<file path="src/rtl/rom_stream_if.sv">
// Valid/ready stream carrying ROM words from the burst reader to its consumer.
interface rom_stream_if #(
  parameter int DATA_W = 8
);
  logic [DATA_W-1:0] m_data;
  logic              m_valid;
  logic              m_ready;
  logic              m_last;

  modport master (output m_data, output m_valid, output m_last, input m_ready);
  modport slave  (input m_data, input m_valid, input m_last, output m_ready);
endinterface

</file>
<file path="src/rtl/rom_stream_src.sv">
// Reads a burst of words from a combinational ROM and streams them out over a
// valid/ready interface, one beat per cycle when the consumer never stalls.
module rom_stream_src #(
  parameter int                ADDR_W   = 13,
  parameter int                DATA_W   = 8,
  parameter logic [ADDR_W-1:0] MAX_ADDR = 'h0FF
) (
  input  logic              clk,
  input  logic              rst_n,
  input  logic              start,
  input  logic [ADDR_W-1:0] start_addr,
  input  logic [ADDR_W-1:0] len,
  output logic [ADDR_W-1:0] rom_addr,
  output logic              rom_read,
  output logic              rom_ena,
  input  logic [DATA_W-1:0] rom_data,
  output logic              busy,
  output logic              done,
  rom_stream_if.master      m
);

  typedef enum logic [1:0] {IDLE, RUN, DRAIN} state_e;

  state_e            state_q, state_d;
  logic [ADDR_W-1:0] rom_addr_q, rom_addr_d;
  logic [ADDR_W-1:0] remaining_q, remaining_d;
  logic [DATA_W-1:0] m_data_q, m_data_d;
  logic              m_valid_q, m_valid_d;
  logic              m_last_q, m_last_d;
  logic              done_q, done_d;
  logic              fetch;
  logic              xfer;

  assign xfer  = m_valid_q && m.m_ready;
  // A fetch may refill the output register in the same cycle its beat leaves.
  assign fetch = (state_q == RUN) && (remaining_q != '0) && (!m_valid_q || m.m_ready);

  always_comb begin
    // NOTE: every signal gets a default before any branch, so no path can infer a latch.
    state_d     = state_q;
    rom_addr_d  = rom_addr_q;
    remaining_d = remaining_q;
    m_data_d    = m_data_q;
    m_valid_d   = m_valid_q;
    m_last_d    = m_last_q;
    done_d      = 1'b0;

    if (xfer) begin
      m_valid_d = 1'b0;
      m_last_d  = 1'b0;
    end

    unique case (state_q)
      IDLE: begin
        if (start) begin
          rom_addr_d  = start_addr;
          remaining_d = len;
          state_d     = (len == '0) ? DRAIN : RUN;
        end
      end
      RUN: begin
        if (fetch) begin
          // rom_data is only trusted here; outside fetch cycles it may float.
          m_data_d    = rom_data;
          m_valid_d   = 1'b1;
          m_last_d    = (remaining_q == ADDR_W'(1));
          rom_addr_d  = (rom_addr_q == MAX_ADDR) ? '0 : rom_addr_q + ADDR_W'(1);
          remaining_d = remaining_q - ADDR_W'(1);
          if (remaining_q == ADDR_W'(1)) state_d = DRAIN;
        end else if (remaining_q == '0) begin
          state_d = DRAIN;
        end
      end
      DRAIN: begin
        // Any beat still held here is the last one of the burst.
        if (!m_valid_q || m.m_ready) begin
          state_d = IDLE;
          done_d  = 1'b1;
        end
      end
      default: state_d = IDLE;
    endcase
  end

  // NOTE: sequential state uses non-blocking assignments so all flops update together.
  always_ff @(posedge clk or negedge rst_n) begin
    if (!rst_n) begin
      state_q     <= IDLE;
      rom_addr_q  <= '0;
      remaining_q <= '0;
      m_data_q    <= '0;
      m_valid_q   <= 1'b0;
      m_last_q    <= 1'b0;
      done_q      <= 1'b0;
    end else begin
      state_q     <= state_d;
      rom_addr_q  <= rom_addr_d;
      remaining_q <= remaining_d;
      m_data_q    <= m_data_d;
      m_valid_q   <= m_valid_d;
      m_last_q    <= m_last_d;
      done_q      <= done_d;
    end
  end

  assign busy      = (state_q != IDLE);
  assign rom_ena   = busy;
  assign rom_read  = fetch;
  assign rom_addr  = rom_addr_q;
  assign done      = done_q;
  assign m.m_data  = m_data_q;
  assign m.m_valid = m_valid_q;
  assign m.m_last  = m_last_q;

endmodule

</file>
<file path="src/flat_wrapper.sv">
// flat-port wrapper written by rule: the top's interface ports become plain ports
module rom_stream_src_flat 
#(
  parameter int                ADDR_W   = 13,
  parameter int                DATA_W   = 8,
  parameter logic [ADDR_W-1:0] MAX_ADDR = 'h0FF
)
  (clk, rst_n, start, start_addr, len, rom_addr, rom_read, rom_ena, rom_data, busy, done, m_m_data, m_m_valid, m_m_last, m_m_ready);
  rom_stream_if #(.DATA_W(DATA_W)) m_i ();
  input  logic clk;
  input  logic rst_n;
  input  logic start;
  input  logic [ADDR_W-1:0] start_addr;
  input  logic [ADDR_W-1:0] len;
  output logic [ADDR_W-1:0] rom_addr;
  output logic rom_read;
  output logic rom_ena;
  input  logic [DATA_W-1:0] rom_data;
  output logic busy;
  output logic done;
  output wire logic [$bits(m_i.m_data)-1:0] m_m_data;
  output wire logic [$bits(m_i.m_valid)-1:0] m_m_valid;
  output wire logic [$bits(m_i.m_last)-1:0] m_m_last;
  input wire logic [$bits(m_i.m_ready)-1:0] m_m_ready;
  assign m_m_data = m_i.m_data;
  assign m_m_valid = m_i.m_valid;
  assign m_m_last = m_i.m_last;
  assign m_i.m_ready = m_m_ready;
  rom_stream_src #(.ADDR_W(ADDR_W), .DATA_W(DATA_W), .MAX_ADDR(MAX_ADDR)) u_core (.clk(clk), .rst_n(rst_n), .start(start), .start_addr(start_addr), .len(len), .rom_addr(rom_addr), .rom_read(rom_read), .rom_ena(rom_ena), .rom_data(rom_data), .busy(busy), .done(done), .m(m_i));
endmodule
</file>
<file path="config.mk">
export PLATFORM = ihp-sg13g2
export DESIGN_NAME = rom_stream_src_flat
export DESIGN_NICKNAME = d
export VERILOG_FILES = /design/src/rtl/rom_stream_if.sv /design/src/rtl/rom_stream_src.sv /design/src/flat_wrapper.sv
export SDC_FILE = /design/constraint.sdc
export NUM_CORES = 1
export LEC_CHECK = 0
export ABC_AREA = 1
export BUFFER_PORTS_ARGS = -buffer_cell sg13g2_buf_1
export CORE_MARGIN = 24
export CORE_UTILIZATION = 48
export DETAILED_ROUTE_END_ITERATION = 8
export GPL_TIMING_DRIVEN = 0
export PLACE_DENSITY = 0.77
export SLEW_MARGIN = 20
export SYNTH_ARGS = -nofsm -noshare
export SYNTH_HDL_FRONTEND = slang
export SYNTH_SLANG_ARGS = --single-unit
</file>
<file path="constraint.sdc">
create_clock -name clk -period 1.14 [get_ports clk]
set_input_delay 0.114 -clock clk [delete_from_list [all_inputs] [get_ports clk]]
set_output_delay 0.114 -clock clk [all_outputs]
set_load 0.03 [all_outputs]
</file>
== Word-level counts from Yosys, hierarchy flattened ==
Cells that the tools add are included.

* Flip-flop bits (word level): 39
* Bits of input ports: 38
* Output and inout port bits: 27
* Logic and storage cells: 54

* $add $sub $neg: 2
* Equality and inequality tests: 9
* Muxes and demuxes: 22
* Reduce and logical (&&, ||, !) cells: 14

{| class="wikitable"
|+ Operators by type and width
! operator !! count
|-
| $mux W13 || 5
|-
| $pmux W13 S2 || 2
|-
| $logic_not A13 Y1 || 2
|-
| $add A13 B1 Y13 const B || 1
|-
| $eq A13 B1 Y1 const B || 1
|-
| $eq A13 B8 Y1 const B || 1
|-
| $reduce_bool A13 Y1 || 1
|-
| $sub A13 B1 Y13 const B || 1
|-
| $mux W2 || 6
|-
| $mux W1 || 8
|-
| $ne A3 B3 Y1 const B || 2
|-
| $pmux W2 S3 || 1
|-
| $ne A2 B2 Y1 const B || 2
|-
| $reduce_and A4 Y1 || 1
|-
| $reduce_bool A2 Y1 || 2
|-
| $logic_and A1 B1 Y1 || 3
|-
| $reduce_and A3 Y1 || 1
|-
| $eq A2 B1 Y1 const B || 1
|-
| $eq A2 B2 Y1 const B || 1
|-
| $logic_not A2 Y1 || 1
|-
| $ne A2 B1 Y1 const B || 1
|-
| $reduce_and A2 Y1 || 1
|-
| $logic_not A1 Y1 || 1
|-
| $logic_or A1 B1 Y1 || 1
|}

== Depth between registers and ports, before layout ==
Gate-level depths: netlist (run 1).

* Depth after elaboration: 5
* Gate-level depth with buffers: 13
* Gate-level depth less buffers: 12

== Worst setup path before layout (run 1) ==
Ideal clock, no wire load.

* Path kind: register -> register
* Start point: reg u_core.rom_addr_q[0], in the netlist u_core.rom_addr[0]
* End point: reg u_core.rom_addr_q[10], in the netlist u_core.rom_addr[10]
* Setup time: 0.119 ns
* Arrival time: 1.202 ns
* Required time: 1.021 ns
* Path slack: -0.181 ns
* Stages on the path, launching flop included: 10
* Path buffers: 0
* Clock period less this slack: 1.321 ns
* Cell sequence: dfrbpq_1 > nand2_2 > nor3_2 > nand4_1 > nor3_2 > nand3_1 > nand2_1 > nand2_1 > a21oi_2 > nor2_1

* Word-level cells in the longest chain between the ends: 4
* Elaborated cells on any way between the ends: 5
* Classes of those cells: 1 x add/sub; 1 x eq/ne; 3 x mux

{| class="wikitable"
|+ Ends and longest elaborated chain
! item !! line !! text
|-
| from (decl) || rom_stream_src.sv:25 || <nowiki>logic [ADDR_W-1:0] rom_addr_q, rom_addr_d;</nowiki>
|-
| from (signal assigned) || rom_stream_src.sv:97 || <nowiki>rom_addr_q <= rom_addr_d;</nowiki>
|-
| $add A13 B1 Y13 or $eq A13 B8 Y1 (tied branches) || rom_stream_src.sv:67 || <nowiki>rom_addr_d = (rom_addr_q == MAX_ADDR) ? '0 : rom_addr_q + ADDR_W'(1);</nowiki>
|-
| $mux W13 (*) || rom_stream_src.sv:67 ||
|-
| $mux W13 (*) || rom_stream_src.sv:62 || <nowiki>if (fetch) begin</nowiki>
|-
| $pmux W13 S2 (*) || rom_stream_src.sv:53 || <nowiki>unique case (state_q)</nowiki>
|}

Every way passes the cells marked *; elsewhere a longest branch is shown, timed or not. The select of a mux whose other input is x is not followed.
A chain may end at the register's enable or synchronous reset.

== Final worst setup path (run 1) ==
* Start point: reg u_core.remaining_q[7]
* End point: reg u_core.rom_addr_q[7], in the netlist u_core.rom_addr[7]

* Word-level cells in the longest chain between the ends: 5

{| class="wikitable"
|+ Ends and longest elaborated chain
! item !! line !! text
|-
| from (decl) || rom_stream_src.sv:26 || <nowiki>logic [ADDR_W-1:0] remaining_q, remaining_d;</nowiki>
|-
| from (signal assigned) || rom_stream_src.sv:98 || <nowiki>remaining_q <= remaining_d;</nowiki>
|-
| $reduce_bool A13 Y1 || rom_stream_src.sv:36 || <nowiki>assign fetch = (state_q == RUN) && (remaining_q != '0) && (!m_valid_q || m.m_ready);</nowiki>
|-
| $logic_and A1 B1 Y1 (2 in a row) || rom_stream_src.sv:36 ||
|-
| $ne A2 B2 Y1 (no line) || - ||
|-
| $reduce_and A3 Y1 (no line) || - ||
|}

Every way passes these cells.

==> out/summary.md, run 1 <==
Clock-pin slew was measured on the worst setup and hold paths at 0.05 ns. The number of global-route vias before repair is 2354. The routed layout has 2433 vias.

The path class of the lowest-slack min-delay path was in -> reg. After synthesis, the mean cell area works out to 14.67 um^2. The number of buffers added on ports was 64; the DRC violations left was 0.

For this configuration, the core starts out at a cell density of 50.30%. The Metal2 wire length was 5410 um. After detailed routing, no signal wire sits above Metal4. After the first detailed-routing iteration, the DRC count stood at 255.

For the count of antenna-violating nets left after detailed routing, the log shows 0. The later pin in the worst-skew pair is clocked with a latency of 0.23 ns. The average wire length per cell after detail routing came out at 25.69 um. The weighted congestion reported at the end of routability-driven placement is 0.5353. On the final layout, the worst clock skew is 0.008821 ns. The signal on the critical path passes through inv_1 > nand4_1 > nor2_2 > nand2_2 > nand2_2 > nor2_2 > nor2_2 > nor2_2 > buf_8 > buf_16 > buf_2 > buf_8 > a21oi_1. The number of nets in the synthesized netlist is 307. The max-fanout violation count is 0, and the minimum period implied by the final worst setup slack is 1.349 ns. The worst setup path is captured at a flop. Across every metal layer, demand over resource in global routing totals 7.369%. Once layout is complete, the utilization of the core stands at 71.44%. After synthesis, the most frequently instantiated cells are sg13g2_dfrbpq_1 (39), sg13g2_nor2_1 (35), sg13g2_nand2_1 (33), sg13g2_inv_1 (30), sg13g2_a21oi_1 (24). The most numerous cell type found on the critical path is sg13g2_nor2_2.

The tools report the number of detailed-routing iterations run before antenna repair as 4. The checks that failed: setup timing. By startpoint and endpoint, the worst setup path is classified as reg -> reg. Number of antenna violations at the first check in global routing: 0. The static leakage is 0.1863 uW, and the total die area is 0.01923 mm^2.

For the arrival time reported for the critical path endpoint, the log shows 1.45 ns. Dividing total power by cell area gives a power density of 1475 mW/mm^2. For the maximum buffer depth of the clock tree, the log shows 2. Ranked by total cell area, the synthesized netlist is headed by sg13g2_dfrbpq_1 (48%), sg13g2_nor2_1 (6.4%), sg13g2_nand2_1 (6.1%), sg13g2_a21oi_1 (5.5%), sg13g2_o21ai_1 (4.8%). The cell at the root of the clock tree was sg13g2_buf_4.

The mapped netlist covers 0.003946 mm^2. Excluding fillers, the count of instances in the completed layout stands at 412. From left edge to right edge, the die measures 138.7 um. The number of antenna diodes in the final layout is 0. Pin placement for this block handled 65 I/O pins.

In the detailed route, the total length drawn on Metal4 is 783 um. Max-cap violations in this run came to 0. The buffer and inverter count on the worst path works out to 5. TritonCTS built the clock tree. The worst setup path is launched from a flop.

The run finished, with violations left. The run gives 8265 uW as the total design power. For this run, the leading register cell type out of synthesis is sg13g2_dfrbpq_1. Kind of cell with the highest combined delay on the critical path: simple AND/OR/NAND/NOR gates. For the pin with the worst max-slew slack, the measured transition is 0.2443 ns. Synthesis produced a netlist whose cell count is 269. After synthesis, the netlist uses 27 different library cells.

The proportion of netlist area held by the largest area contributor was 48.42%; the residual overflow from global routing was 0. Measured against its own limit, the worst slew margin works out to 90.25%. The run gives 39 as the total number of clock tree sinks.

For the HPWL reported at the end of detailed placement, the log shows 7291 um. Setup repair after global routing could not meet its margin everywhere. The final count of hold timing violations is 0, and the peak per-stage delay on the critical path is 0.19 ns. Entering global routing, the biggest net connects 9 pins.

The largest fanout on the critical path was 8; the aggregate routed wire length was 10580 um. In this run the core area contains 23 standard-cell rows. In the final layout, the share of cells above drive strength 1 is 21.36%. The run gives 4389 um as the detailed-routed wire length on Metal3.

In this run the standard cell core region covers 0.007845 mm^2. Dividing the detail-routed via count by the number of cells gives 5.905. For the number of buffers created by CTS, the log shows 9. The number of levels the H-tree was split into came out at 3. On the critical path, the stage with the largest delay is an instance of sg13g2_dfrbpq_1. Across all hold checks on the routed design, the worst slack comes to 0.06788 ns. The number of placed instances, taps included, is 351. The height of the chip was 138.7 um; the area added between synthesis and finish was 42.02%.

The number of warning messages in the yosys log is 1. The top cell type by total area after synthesis is sg13g2_dfrbpq_1. At the worst endpoint, the required time is 1.24 ns. The final critical-path share of the clock period works out to 118.3%. Static timing analysis puts the maximum clock frequency at 0.7412 GHz. The logs give -0.2091 ns for the final worst-path setup slack and 445 for the number of nets at the end of the flow. The number of pins exceeding their max-slew limit in the final report is 0, and the sequential-to-total area share from yosys stat is 48.42%. The number of register bits inferred by synthesis is 39. Before CTS, the worst setup slack after placement is -0.7306 ns. Across the placement rows, the number of tap cells is 0. sg13g2_dfrbpq_1 is the most common cell in the netlist. The tools report the global-route wire length before repair as 15830 um.

Setup violations remaining at the end of the flow were counted as 35. The worst-case IR drop observed on VDD is 12.05 mV.
[registers in the layout (all words and copies together), names as in the netlist]
signal              count
u_core.remaining_q     13
u_core.rom_addr        13
u_core.m.m_data         8
u_core.state_q          2
u_core.done             1
u_core.m.m_last         1
u_core.m.m_valid        1
[per-stage QoR]
step / setup TNS [ns] / area (um^2)
after global routing: -7.004 / 5605
after floorplan: -0.4524 / 3981
after global placement: -11.49 / 4445
after detailed placement: -16.81 / 4576
final: -4.798 / 5605
after CTS: -3.451 / 5454
[worst reg2reg max path: stages, from the launching register on]
cell and delay [ns]:
sg13g2_dfrbpq_1 0.19, sg13g2_inv_1 0.05, sg13g2_nand4_1 0.17, sg13g2_nor2_2 0.12
sg13g2_nand2_2 0.06, sg13g2_nand2_2 0.05, sg13g2_nor2_2 0.04, sg13g2_nor2_2 0.06
sg13g2_nor2_2 0.05, sg13g2_buf_8 0.08, sg13g2_buf_16 0.08, sg13g2_buf_2 0.09
sg13g2_buf_8 0.09, sg13g2_a21oi_1 0.09
[power breakdown]
group / internal (uW) / switching [uW]
logic: 2130 / 2290
clock network: 351 / 337
registers: 2830 / 323
total: 5320 / 2950
[placed cells by master (no fill, tap or decap), types with 3 or more instances in the layout]
master,n
sg13g2_a21o_1,3
sg13g2_a21oi_1,16
sg13g2_a21oi_2,9
sg13g2_a22oi_1,7
sg13g2_buf_1,119
sg13g2_buf_16,6
sg13g2_buf_2,7
sg13g2_buf_4,11
sg13g2_buf_8,10
sg13g2_dfrbpq_1,29
sg13g2_dfrbpq_2,10
sg13g2_inv_1,23
sg13g2_inv_2,8
sg13g2_mux2_1,9
sg13g2_nand2_1,27
sg13g2_nand2_2,8
sg13g2_nand2b_1,11
sg13g2_nand3_1,9
sg13g2_nand4_1,5
sg13g2_nor2_1,25
sg13g2_nor2_2,12
sg13g2_nor2b_1,3
sg13g2_nor3_1,5
sg13g2_nor3_2,6
sg13g2_nor4_1,4
sg13g2_o21ai_1,21
sg13g2_xnor2_1,4
[final timing paths]
path                                        from                      to  slack [ns]  cells after the start
min                               start_addr[10]     u_core.rom_addr[10]        0.07                      3
min in group asynchronous                  rst_n  u_core.remaining_q[12]        0.24                      2
max reg2reg                u_core.remaining_q[7]      u_core.rom_addr[7]       -0.21                     13
min reg2reg                      u_core.m.m_last         u_core.m.m_last        0.30                      2
max                        u_core.remaining_q[7]      u_core.rom_addr[7]       -0.21                     13
max in group asynchronous                  rst_n      u_core.rom_addr[5]        0.38                      4
[area by class of cell]
type / count / area (um^2)
fill: 355 / 2241
sequential: 39 / 1929
multi-input combinational: 188 / 1887
timing repair buffer: 127 / 1227
buffer: 11 / 194.1
inverter: 31 / 188.7
clock buffer: 15 / 174.2
clock inverter: 1 / 5.443
[cells by family after synthesis]
family | after synthesis | share of synthesized area (%)
simple gates | 119 | 25.47
xor+xnor | 4 | 1.471
mux | 9 | 4.138
flops | 39 | 48.42
compound gates | 56 | 13.60
buf+inv | 42 | 6.897
[layer usage]
metal   vias to the layer above  GRT usage (%)
Metal1                     1209              -
Metal2                     1101          19.36
Metal3                      123          10.97
Metal5                        -              0
Metal4                        0         0.1431
[what timing repair did]
item,CTS,global route
endpoints found under the setup margin,37,36
gates resized for setup,64,19
setup buffers,42,10
pin swaps,24,21
hold buffers,0,0
(Power assumes the default switching activity.)
==> run 2, diff against run 1 <==
--- a/config.mk
+++ b/config.mk
@@ -5,7 +5,6 @@
 export SDC_FILE = /design/constraint.sdc
 export NUM_CORES = 1
 export LEC_CHECK = 0
-export ABC_AREA = 1
 export BUFFER_PORTS_ARGS = -buffer_cell sg13g2_buf_1
 export CORE_MARGIN = 24
 export CORE_UTILIZATION = 48
==> run 2 against run 1 <==
  * The run still ends with setup timing unresolved
  * Cell count shrank 0.97%
  * Worst setup slack lost 0.056 ns
  * Clock power hardly changed
  * Synthesized area is 0.32% higher
  * Register-to-register slack got worse by 0.06 ns
  * Clock skew is 0.0023 ns lower
  * Combinational power about the same
  * Power rose by 0.25%
  * Maximum frequency is 4.0% lower
  * Die area is 0.22% higher
  * Critical endpoint is now u_core.rom_addr[1]
==> out/summary.md, run 2 <==
Critical path launch point: u_core.remaining_q[3]. The final worst-path setup slack came out at -0.2656 ns (-0.05649 ns). The path class of the lowest-slack min-delay path is in -> reg.

The worst hold path stage count came out at 2 (-1). The endpoint of the worst-slack reg-to-reg timing path was u_core.rom_addr[1]. The largest fanout on the critical path is 2 (-6), and the number of levels the H-tree was split into is 3 (unchanged).

Ranked by instance count, the synthesized netlist is headed by sg13g2_dfrbpq_1 (39), sg13g2_o21ai_1 (32), sg13g2_a21oi_1 (24), sg13g2_nor2_1 (24), sg13g2_nand3_1 (22). The run gives 0 (unchanged) as the final count of hold timing violations. For hold timing, the worst endpoint is u_core.m.m_data[2]. The height of the chip came out at 138.8 um (+0.11%).

The accumulated negative setup slack is -4.803 ns (-0.005480 ns), and the average size of a mapped cell is 15.71 um^2 (+7.1%). The leading cell type by number of instances after synthesis was sg13g2_dfrbpq_1. Top cell type by total area after synthesis: sg13g2_dfrbpq_1. The register area is 0.001931 mm^2 (about the same), and the total die area is 0.01927 mm^2 (+0.22%). Proportion of netlist area held by the largest area contributor: 48.26% (-0.15 points). For the weighted congestion reported at the end of routability-driven placement, the log shows 0.5219 (-2.5%). The insertion delay to the later sink of the worst-skew pair came out at 0.23 ns (about the same).

The tools report the number of buffers created by CTS as 9 (unchanged). The tools report the share of the core filled with cells in the final layout as 73.61% (+2.2 points). For the residual overflow from global routing, the log shows 0 (unchanged). The total design power was 8285 uW (+0.25%); the global router's overall resource usage was 8.263% (+0.89 points). For the final instance area, the log shows 0.005806 mm^2 (+3.6%). The clock network power share was 8.3% (about the same).

Cell at the root of the clock tree: sg13g2_buf_4. The register-to-register setup slack was -0.27 ns (-0.06 ns); the via density per instance was 6.547 (+11%). The arrival time reported for the critical path endpoint is 1.51 ns (+0.06 ns), and the starting density of the core is 50.20% (-0.11 points). The fraction of power consumed by sequential logic came out at 38.7% (+0.5 points). The number of nets at the end of the flow is 441 (-0.90%), and the maximum number of pins on one net before global-route repair is 9 (unchanged). The run gives 2537 (+7.8%) as the number of global-route vias before repair. The run gives 23 (unchanged) as the cell row count. Among all flip-flop cells after synthesis, the most frequent one is sg13g2_dfrbpq_1. For the mapped cell area, the log shows 0.003959 mm^2 (+0.32%). After synthesis, the cell types taking the most area are sg13g2_dfrbpq_1 (48%), sg13g2_o21ai_1 (7.3%), sg13g2_a21oi_1 (5.5%), sg13g2_nand3_1 (5.0%), sg13g2_nor2_1 (4.4%).

The maximum buffer depth of the clock tree was 2 (unchanged); the number of distinct library cells after synthesis was 27 (unchanged). The total number of clock tree sinks came out at 39 (unchanged). For the number of warning messages in the yosys log, the log shows 1 (unchanged). The worst register-to-register path begins at u_core.remaining_q[3].

The run gives 7975 um (+9.4%) as the HPWL reported at the end of detailed placement. The tools report the start point of the worst hold path as rom_data[2]. Number of failing setup endpoints in the final timing report: 37 (+5.7%). The total inserted antenna cells is 0 (unchanged). The run gives 252 (-6.3%) as the number of standard cells after synthesis.

The run gives 0 (unchanged) as the number of antenna violations at the first check in global routing. The clock-pin slew on the worst setup and hold paths was 0.04 ns (about the same). Setup repair after global routing could not meet its margin everywhere. The count of antenna-violating nets left after detailed routing is 0 (unchanged), and the proportion of layout cells with a drive suffix above 1 is 22.30% (+0.94 points). For the internal power component, the log shows 5264 uW (-0.98%). The critical path data required time was 1.25 ns (about the same). Leaving out fill and tap cells, the most frequent cell in the layout is sg13g2_buf_1. Number of detailed-routing iterations run before antenna repair: 4 (unchanged). The worst setup path is captured at a flop. The area of the multi-input gates is 0.002041 mm^2 (+8.2%). The DRC violations left is 0 (unchanged), and the iteration-0 DRC count of the detailed router is 262 (+2.7%). STA classifies the critical path startpoint as a flop.

TritonCTS built the clock tree. The tools report the combinational fraction of design power as 53.1% (-0.4 points). The depth of the worst register-to-register path was 10 (-3). Net switching power: 3022 uW (+2.5%). The static leakage came out at 0.1776 uW (-4.6%). The run finished, with violations left. For the sequential-to-total area share from yosys stat, the log shows 48.26% (-0.15 points). The tools report the aggregate routed wire length as 12250 um (+16%). Transition time of the tightest slew-check pin: 0.2692 ns (+0.02485 ns). The power density relative to cell area was 1427 mW/mm^2 (-3.2%). The tools report the overall via count from detail_route as 2671 (+9.8%).

The cell area after placement came out at 0.004634 mm^2 (+1.3%). The logs give 17740 um (+12%) for the global-route wire length before repair and 0.006504 ns (-0.002317 ns) for the post-route clock skew. The minimum period implied by the final worst setup slack is 1.406 ns (+0.05649 ns). The core outline area came out at 0.007887 mm^2 (+0.53%). The final reports fail on setup timing.

The Metal2 wire length was 6164 um (+14%). The detailed-routed wire length on Metal3 is 4990 um (+14%), and the fraction of power spent switching nets is 36.47% (+0.79 points). The count of fill cells added during filler insertion was 346 (-2.5%); the top-level port count was 65 (unchanged). In the layout the commonest cells are sg13g2_buf_1 (120), sg13g2_o21ai_1 (32), sg13g2_dfrbpq_1 (28).

The routed wire length on Metal4 is 1093 um (+40%), and the width of the chip is 138.8 um (+0.11%). The final critical-path share of the clock period was 123.3% (+5.0 points); the area added between synthesis and finish was 46.65%. Worst relative slew slack: 89.26% (-0.99 points). The number of register bits inferred by synthesis is 39 (unchanged), and the max-fanout violation count is 0 (unchanged). The number of buffers added on ports is 63 (-1.6%). The well tap count is 0 (unchanged), and the average wire length per cell after detail routing is 30.03 um (+17%). The synthesized netlist net count is 290 (-5.5%), and the number of pins exceeding their max-slew limit in the final report is 0 (unchanged).

The worst supply voltage drop on vdd was 11.12 mV (-7.7%); the maximum clock rate was 0.7114 GHz (-4.0%). The number of violations of the max-capacitance limit is 0 (unchanged). The class of the most critical setup path is reg -> reg.
[run 2: how the worst max path moves through the flow]
| stage | to | depth (start not counted) | slack, ns |
|---|---|---|---|
| 4_1_cts | rom_read | 8 | -0.15 |
| 3_5_place_dp | u_core.rom_addr[2] | 10 | -0.59 |
| 3_3_place_gp | u_core.m.m_data[1] | 5 | -0.35 |
| 6_report | u_core.rom_addr[1] | 10 | -0.27 |
| 5_1_grt | u_core.rom_addr[1] | 10 | -0.31 |
| 2_1_floorplan | u_core.rom_addr[1] | 7 | -0.10 |
[run 2: critical path: stages (launching register included)]
cell and delay (ns):
sg13g2_dfrbpq_2 0.20, sg13g2_nor4_2 0.18, sg13g2_nand4_1 0.18, sg13g2_buf_1 0.13
sg13g2_nand2_2 0.06, sg13g2_inv_2 0.05, sg13g2_buf_8 0.08, sg13g2_buf_1 0.08
sg13g2_buf_8 0.08, sg13g2_a221oi_1 0.19, sg13g2_a21oi_2 0.07
[run 2: logic make-up after synthesis]
group / share of synthesized area (%)
and+or+nand+nor: 24.34
AOI/OAI and AO/OA: 19.20
buffers and inverters: 4.079
DFF: 48.26
muxes: 4.125
[run 2: per-layer routing]
| layer | vias up | part of all wire (%) | global-route usage [%] |
|---|---|---|---|
| Metal5 | - | 0.041 | 0 |
| Metal4 | 2 | 8.9 | 0.4511 |
| Metal3 | 189 | 41 | 12.19 |
| Metal2 | 1217 | 50 | 21.56 |
| Metal1 | 1263 | - | - |
[run 2: timing repair]
item / in CTS / in global routing
endpoints found under the setup margin: 41 / 39
resized for setup: 77 / 27
endpoints found under the hold margin: 0 / 0
hold buffers: 0 / 0
pin swaps: 22 / 23
setup buffers: 49 / 20
[run 2: per-stage QoR]
stage          worst slack, ns  hold slack, ns  instances
3_3_place_gp           -0.3496          0.2811        315
5_1_grt                -0.3105         0.05011        408
2_1_floorplan          -0.1044          0.2110        252
3_5_place_dp           -0.5879          0.2837        336
6_report               -0.2656         0.07516        408
4_1_cts                -0.1525         0.06200        397
[run 2: cell type report]
| class | instances | share of cell area [%] |
|---|---|---|
| plain buffers | 11 | 2.687 |
| clock buffers | 15 | 3.000 |
| clock inverters | 1 | 0.09375 |
| inverters | 7 | 0.6875 |
| multi-input cells | 193 | 35.16 |
| flip-flops and latches | 39 | 33.25 |
| repair buffers | 142 | 25.13 |
[run 2: power groups by stage]
| stage | Combinational [uW] | Clock [uW] | Sequential, uW |
|---|---|---|---|
| finish | 4400 | 685 | 3200 |
| global route | 4690 | 758 | 3260 |
| CTS | 3970 | 694 | 3160 |
| detailed placement | 2850 | 0 | 3170 |
| global placement | 2650 | 0 | 3170 |
| floorplan | 1610 | 0 | 3460 |
==> run 3, diff against run 2 <==
--- a/config.mk
+++ b/config.mk
@@ -8,9 +8,11 @@
 export BUFFER_PORTS_ARGS = -buffer_cell sg13g2_buf_1
 export CORE_MARGIN = 24
 export CORE_UTILIZATION = 48
+export CTS_CLUSTER_SIZE = 5
 export DETAILED_ROUTE_END_ITERATION = 8
 export GPL_TIMING_DRIVEN = 0
 export PLACE_DENSITY = 0.77
+export REMOVE_ABC_BUFFERS = 1
 export SLEW_MARGIN = 20
 export SYNTH_ARGS = -nofsm -noshare
 export SYNTH_HDL_FRONTEND = slang
==> run 3 against run 2 <==
  * The run still ends with setup timing unresolved
  * Maximum frequency is 1.3% higher
  * Non-clock buffer count is 21 lower
  * Largest power group unchanged
  * Critical endpoint is now u_core.remaining_q[12]
  * Via count is 1.2% lower
  * Flip-flop and latch count stayed put
==> out/summary.md, run 3 (synthesized netlist as in run 2, its figures left out) <==
The flow ran to the end, but the final reports show violations. The checks that failed: setup timing. The logs give 0.007887 mm^2 (unchanged) for the core outline area and 0.01927 mm^2 (unchanged) for the total die area.

The clock-pin slew on the worst setup and hold paths works out to 0.05 ns (about the same). The width of the chip is 138.8 um (unchanged), and the aggregate routed wire length is 12210 um (-0.33%). The tools report the number of antenna violations at the first check in global routing as 0 (unchanged).

Class of the most critical setup path: reg -> reg. The combinational fraction of design power came out at 50.7% (-2.4 points). The tools report the startpoint type of the worst setup path as a flop. The logs give 0.1938 uW (+9.1%) for the static leakage and 9 (unchanged) for the number of buffers created by CTS. The arrival time reported for the critical path endpoint was 1.49 ns (-0.02 ns).

Via density per instance: 6.927 (+5.8%). The number of violations of the max-capacitance limit is 0 (unchanged). Count of hold-fix buffers inserted at cts: 0 (unchanged). The fraction of power consumed by sequential logic was 41.2% (+2.5 points). The DRC violations left was 0 (unchanged).

Among all stages on the critical path, the largest delay is contributed by sg13g2_dfrbpq_2. The fraction of power spent switching nets was 37.27% (+0.80 points). The largest fanout on the critical path is 8 (+6). The cell at the root of the clock tree was sg13g2_buf_4. TritonCTS built the clock tree. The global-route wire length before repair was 16460 um (-7.2%). The transition time of the tightest slew-check pin was 0.2865 ns (+0.01726 ns). The final count of hold timing violations came out at 0 (unchanged).

The element type at the critical path end was a flop. The iteration-0 DRC count of the detailed router is 203 (-23%). Maximum clock rate: 0.7204 GHz (+1.3%). The top cell types in the final layout, fill and taps aside, are sg13g2_buf_1 (106), sg13g2_o21ai_1 (32), sg13g2_dfrbpq_1 (32). The overall via count from detail_route is 2639 (-1.2%), and the depth of the worst register-to-register path is 9 (-1). Proportion of layout cells with a drive suffix above 1: 16.54% (-5.8 points).

The run gives 8.1% (-0.2 points) as the clock network power share. The run gives 0.4891 (-6.3%) as the weighted congestion reported at the end of routability-driven placement. The run gives 0 (unchanged) as the max-fanout violation count. The maximum buffer depth of the clock tree is 2 (unchanged), and the total number of clock tree sinks is 39 (unchanged). Setup repair after global routing could not meet its margin everywhere. Residual overflow from global routing: 0 (unchanged).

The library cell used most frequently in the layout, excluding fill and tap cells, is sg13g2_buf_1. For the final cell count without fillers, the log shows 381 (-6.6%). Power density relative to cell area: 1421 mW/mm^2 (-0.41%). The net switching power is 2906 uW (-3.8%).

The critical path goes through nor4_2 > nand4_1 > buf_1 > buf_2 > a21o_1 > buf_8 > buf_1 > o21ai_1 > a21o_1. The number of pins exceeding their max-slew limit in the final report came out at 0 (unchanged). The register-to-register setup slack is -0.25 ns (+0.02 ns), and the global router's overall resource usage is 7.668% (-0.59 points).

The well tap count is 0 (unchanged), and the critical path data required time is 1.24 ns (about the same). The maximum number of pins on one net before global-route repair is 9 (unchanged), and the internal power component is 4892 uW (-7.1%). The critical path launch point was u_core.remaining_q[2]. The logs give 0 (unchanged) for the total inserted antenna cells and 332 (-1.2%) for the cell count after placement. The final worst-path setup slack is -0.2481 ns (+0.01751 ns), and the pre-CTS worst setup slack is -1.018 ns (-0.4299 ns).

The number of nets at the end of the flow was 420 (-4.8%). For the number of failing setup endpoints in the final timing report, the log shows 39 (+5.4%). The insertion delay to the later sink of the worst-skew pair came out at 0.23 ns (about the same). The starting density of the core is 50.20% (unchanged). The cell row count is 23 (unchanged).

The minimum period implied by the final worst setup slack is 1.388 ns (-0.01751 ns), and the top-level port count is 65 (unchanged). The count of antenna-violating nets left after detailed routing is 0 (unchanged). The run gives 0.006419 ns (-0.00008528 ns) as the post-route clock skew. The path class of the lowest-slack min-delay path was in -> reg. The average wire length per cell after detail routing works out to 32.06 um (+6.7%). The worst register-to-register path ends at u_core.remaining_q[12]. The HPWL reported at the end of detailed placement came out at 7471 um (-6.3%). The worst register-to-register path begins at u_core.remaining_q[2]. The height of the chip is 138.8 um (unchanged). The number of levels the H-tree was split into was 3 (unchanged). The number of buffers added on ports works out to 64 (+1.6%). The peak per-stage delay on the critical path is 0.21 ns (about the same). The tools report the capture point of the critical path as u_core.remaining_q[12].

The area added between synthesis and finish was 38.59%; the worst relative slew slack was 88.58% (-0.69 points). The run gives 2337 (-7.9%) as the number of global-route vias before repair. Worst hold path stage count: 2 (unchanged). The run gives 14.54 mV (+31%) as the worst supply voltage drop on vdd. The number of detailed-routing iterations run before antenna repair is 4 (unchanged), and the final critical-path share of the clock period is 121.8% (-1.5 points).
## run 3: cell count changes in the layout (fill, tap and decap cells not counted), sizes merged
cell  before  now
buf      168  141
## run 3: layout make-up
type / instances / area, um^2
clock inverters: 1 / 5.443
inverters: 7 / 50.80
flip-flops and latches: 39 / 1923
repair buffers: 132 / 1403
clock buffers: 9 / 130.6
multi-input cells: 193 / 1974
fillers: 365 / 2400
## run 3: repair_timing
| action | in CTS | in global routing |
|---|---|---|
| pin swaps | 9 | 22 |
| setup endpoints to repair | 39 | 40 |
| setup buffers | 27 | 18 |
| resized for setup | 58 | 31 |
| cloned | 0 | 0 |
## run 3: power by group through the flow
stage	Combinational (uW)	Clock (uW)	Sequential (uW)
4_1_cts	3520	618	3150
5_1_grt	4230	685	3280
3_5_place_dp	2600	0	3150
6_report	3950	630	3220
2_1_floorplan	1330	0	3450
3_3_place_gp	2320	0	3170
## run 3: per-layer routing
layer	share of wire (%)	vias to the layer above	wire length (um)	GRT usage, %
Metal5	0.41	-	50	0
Metal3	36	198	4455	10.19
Metal2	54	1218	6536	21.89
Metal4	9.6	6	1171	0
Metal1	-	1217	-	-
## run 3: worst min path at each step
stage | startpoint | end | slack, ns
3_3_place_gp | u_core.m.m_last | u_core.m.m_last | 0.28
5_1_grt | rom_data[6] | u_core.m.m_data[6] | 0.06
2_1_floorplan | rst_n | u_core.done | 0.21
4_1_cts | rom_data[1] | u_core.m.m_data[1] | 0.07
6_report | rom_data[1] | u_core.m.m_data[1] | 0.08
3_5_place_dp | u_core.rom_addr[0] | u_core.rom_addr[0] | 0.27
## run 3: per-stage QoR
stage	power, uW	TNS, ns	cell area [um^2]	hold WS [ns]	utilization, %
2_1_floorplan	4780	-20.16	3837	0.2096	-
3_3_place_gp	5486	-48.28	4302	0.2766	54.54
3_5_place_dp	5756	-26.65	4512	0.2747	57.21
4_1_cts	7296	-3.273	5229	0.06559	66.30
5_1_grt	8191	-7.156	5487	0.06136	69.57
6_report	7798	-4.856	5487	0.07907	69.57
## run 3: critical path: cells and delay by family (launching register included)
family	cells	cell delay (ns)
and+or+nand+nor	2	0.35
AOI/OAI and AO/OA	3	0.33
DFF	1	0.21
buffers and inverters	4	0.39
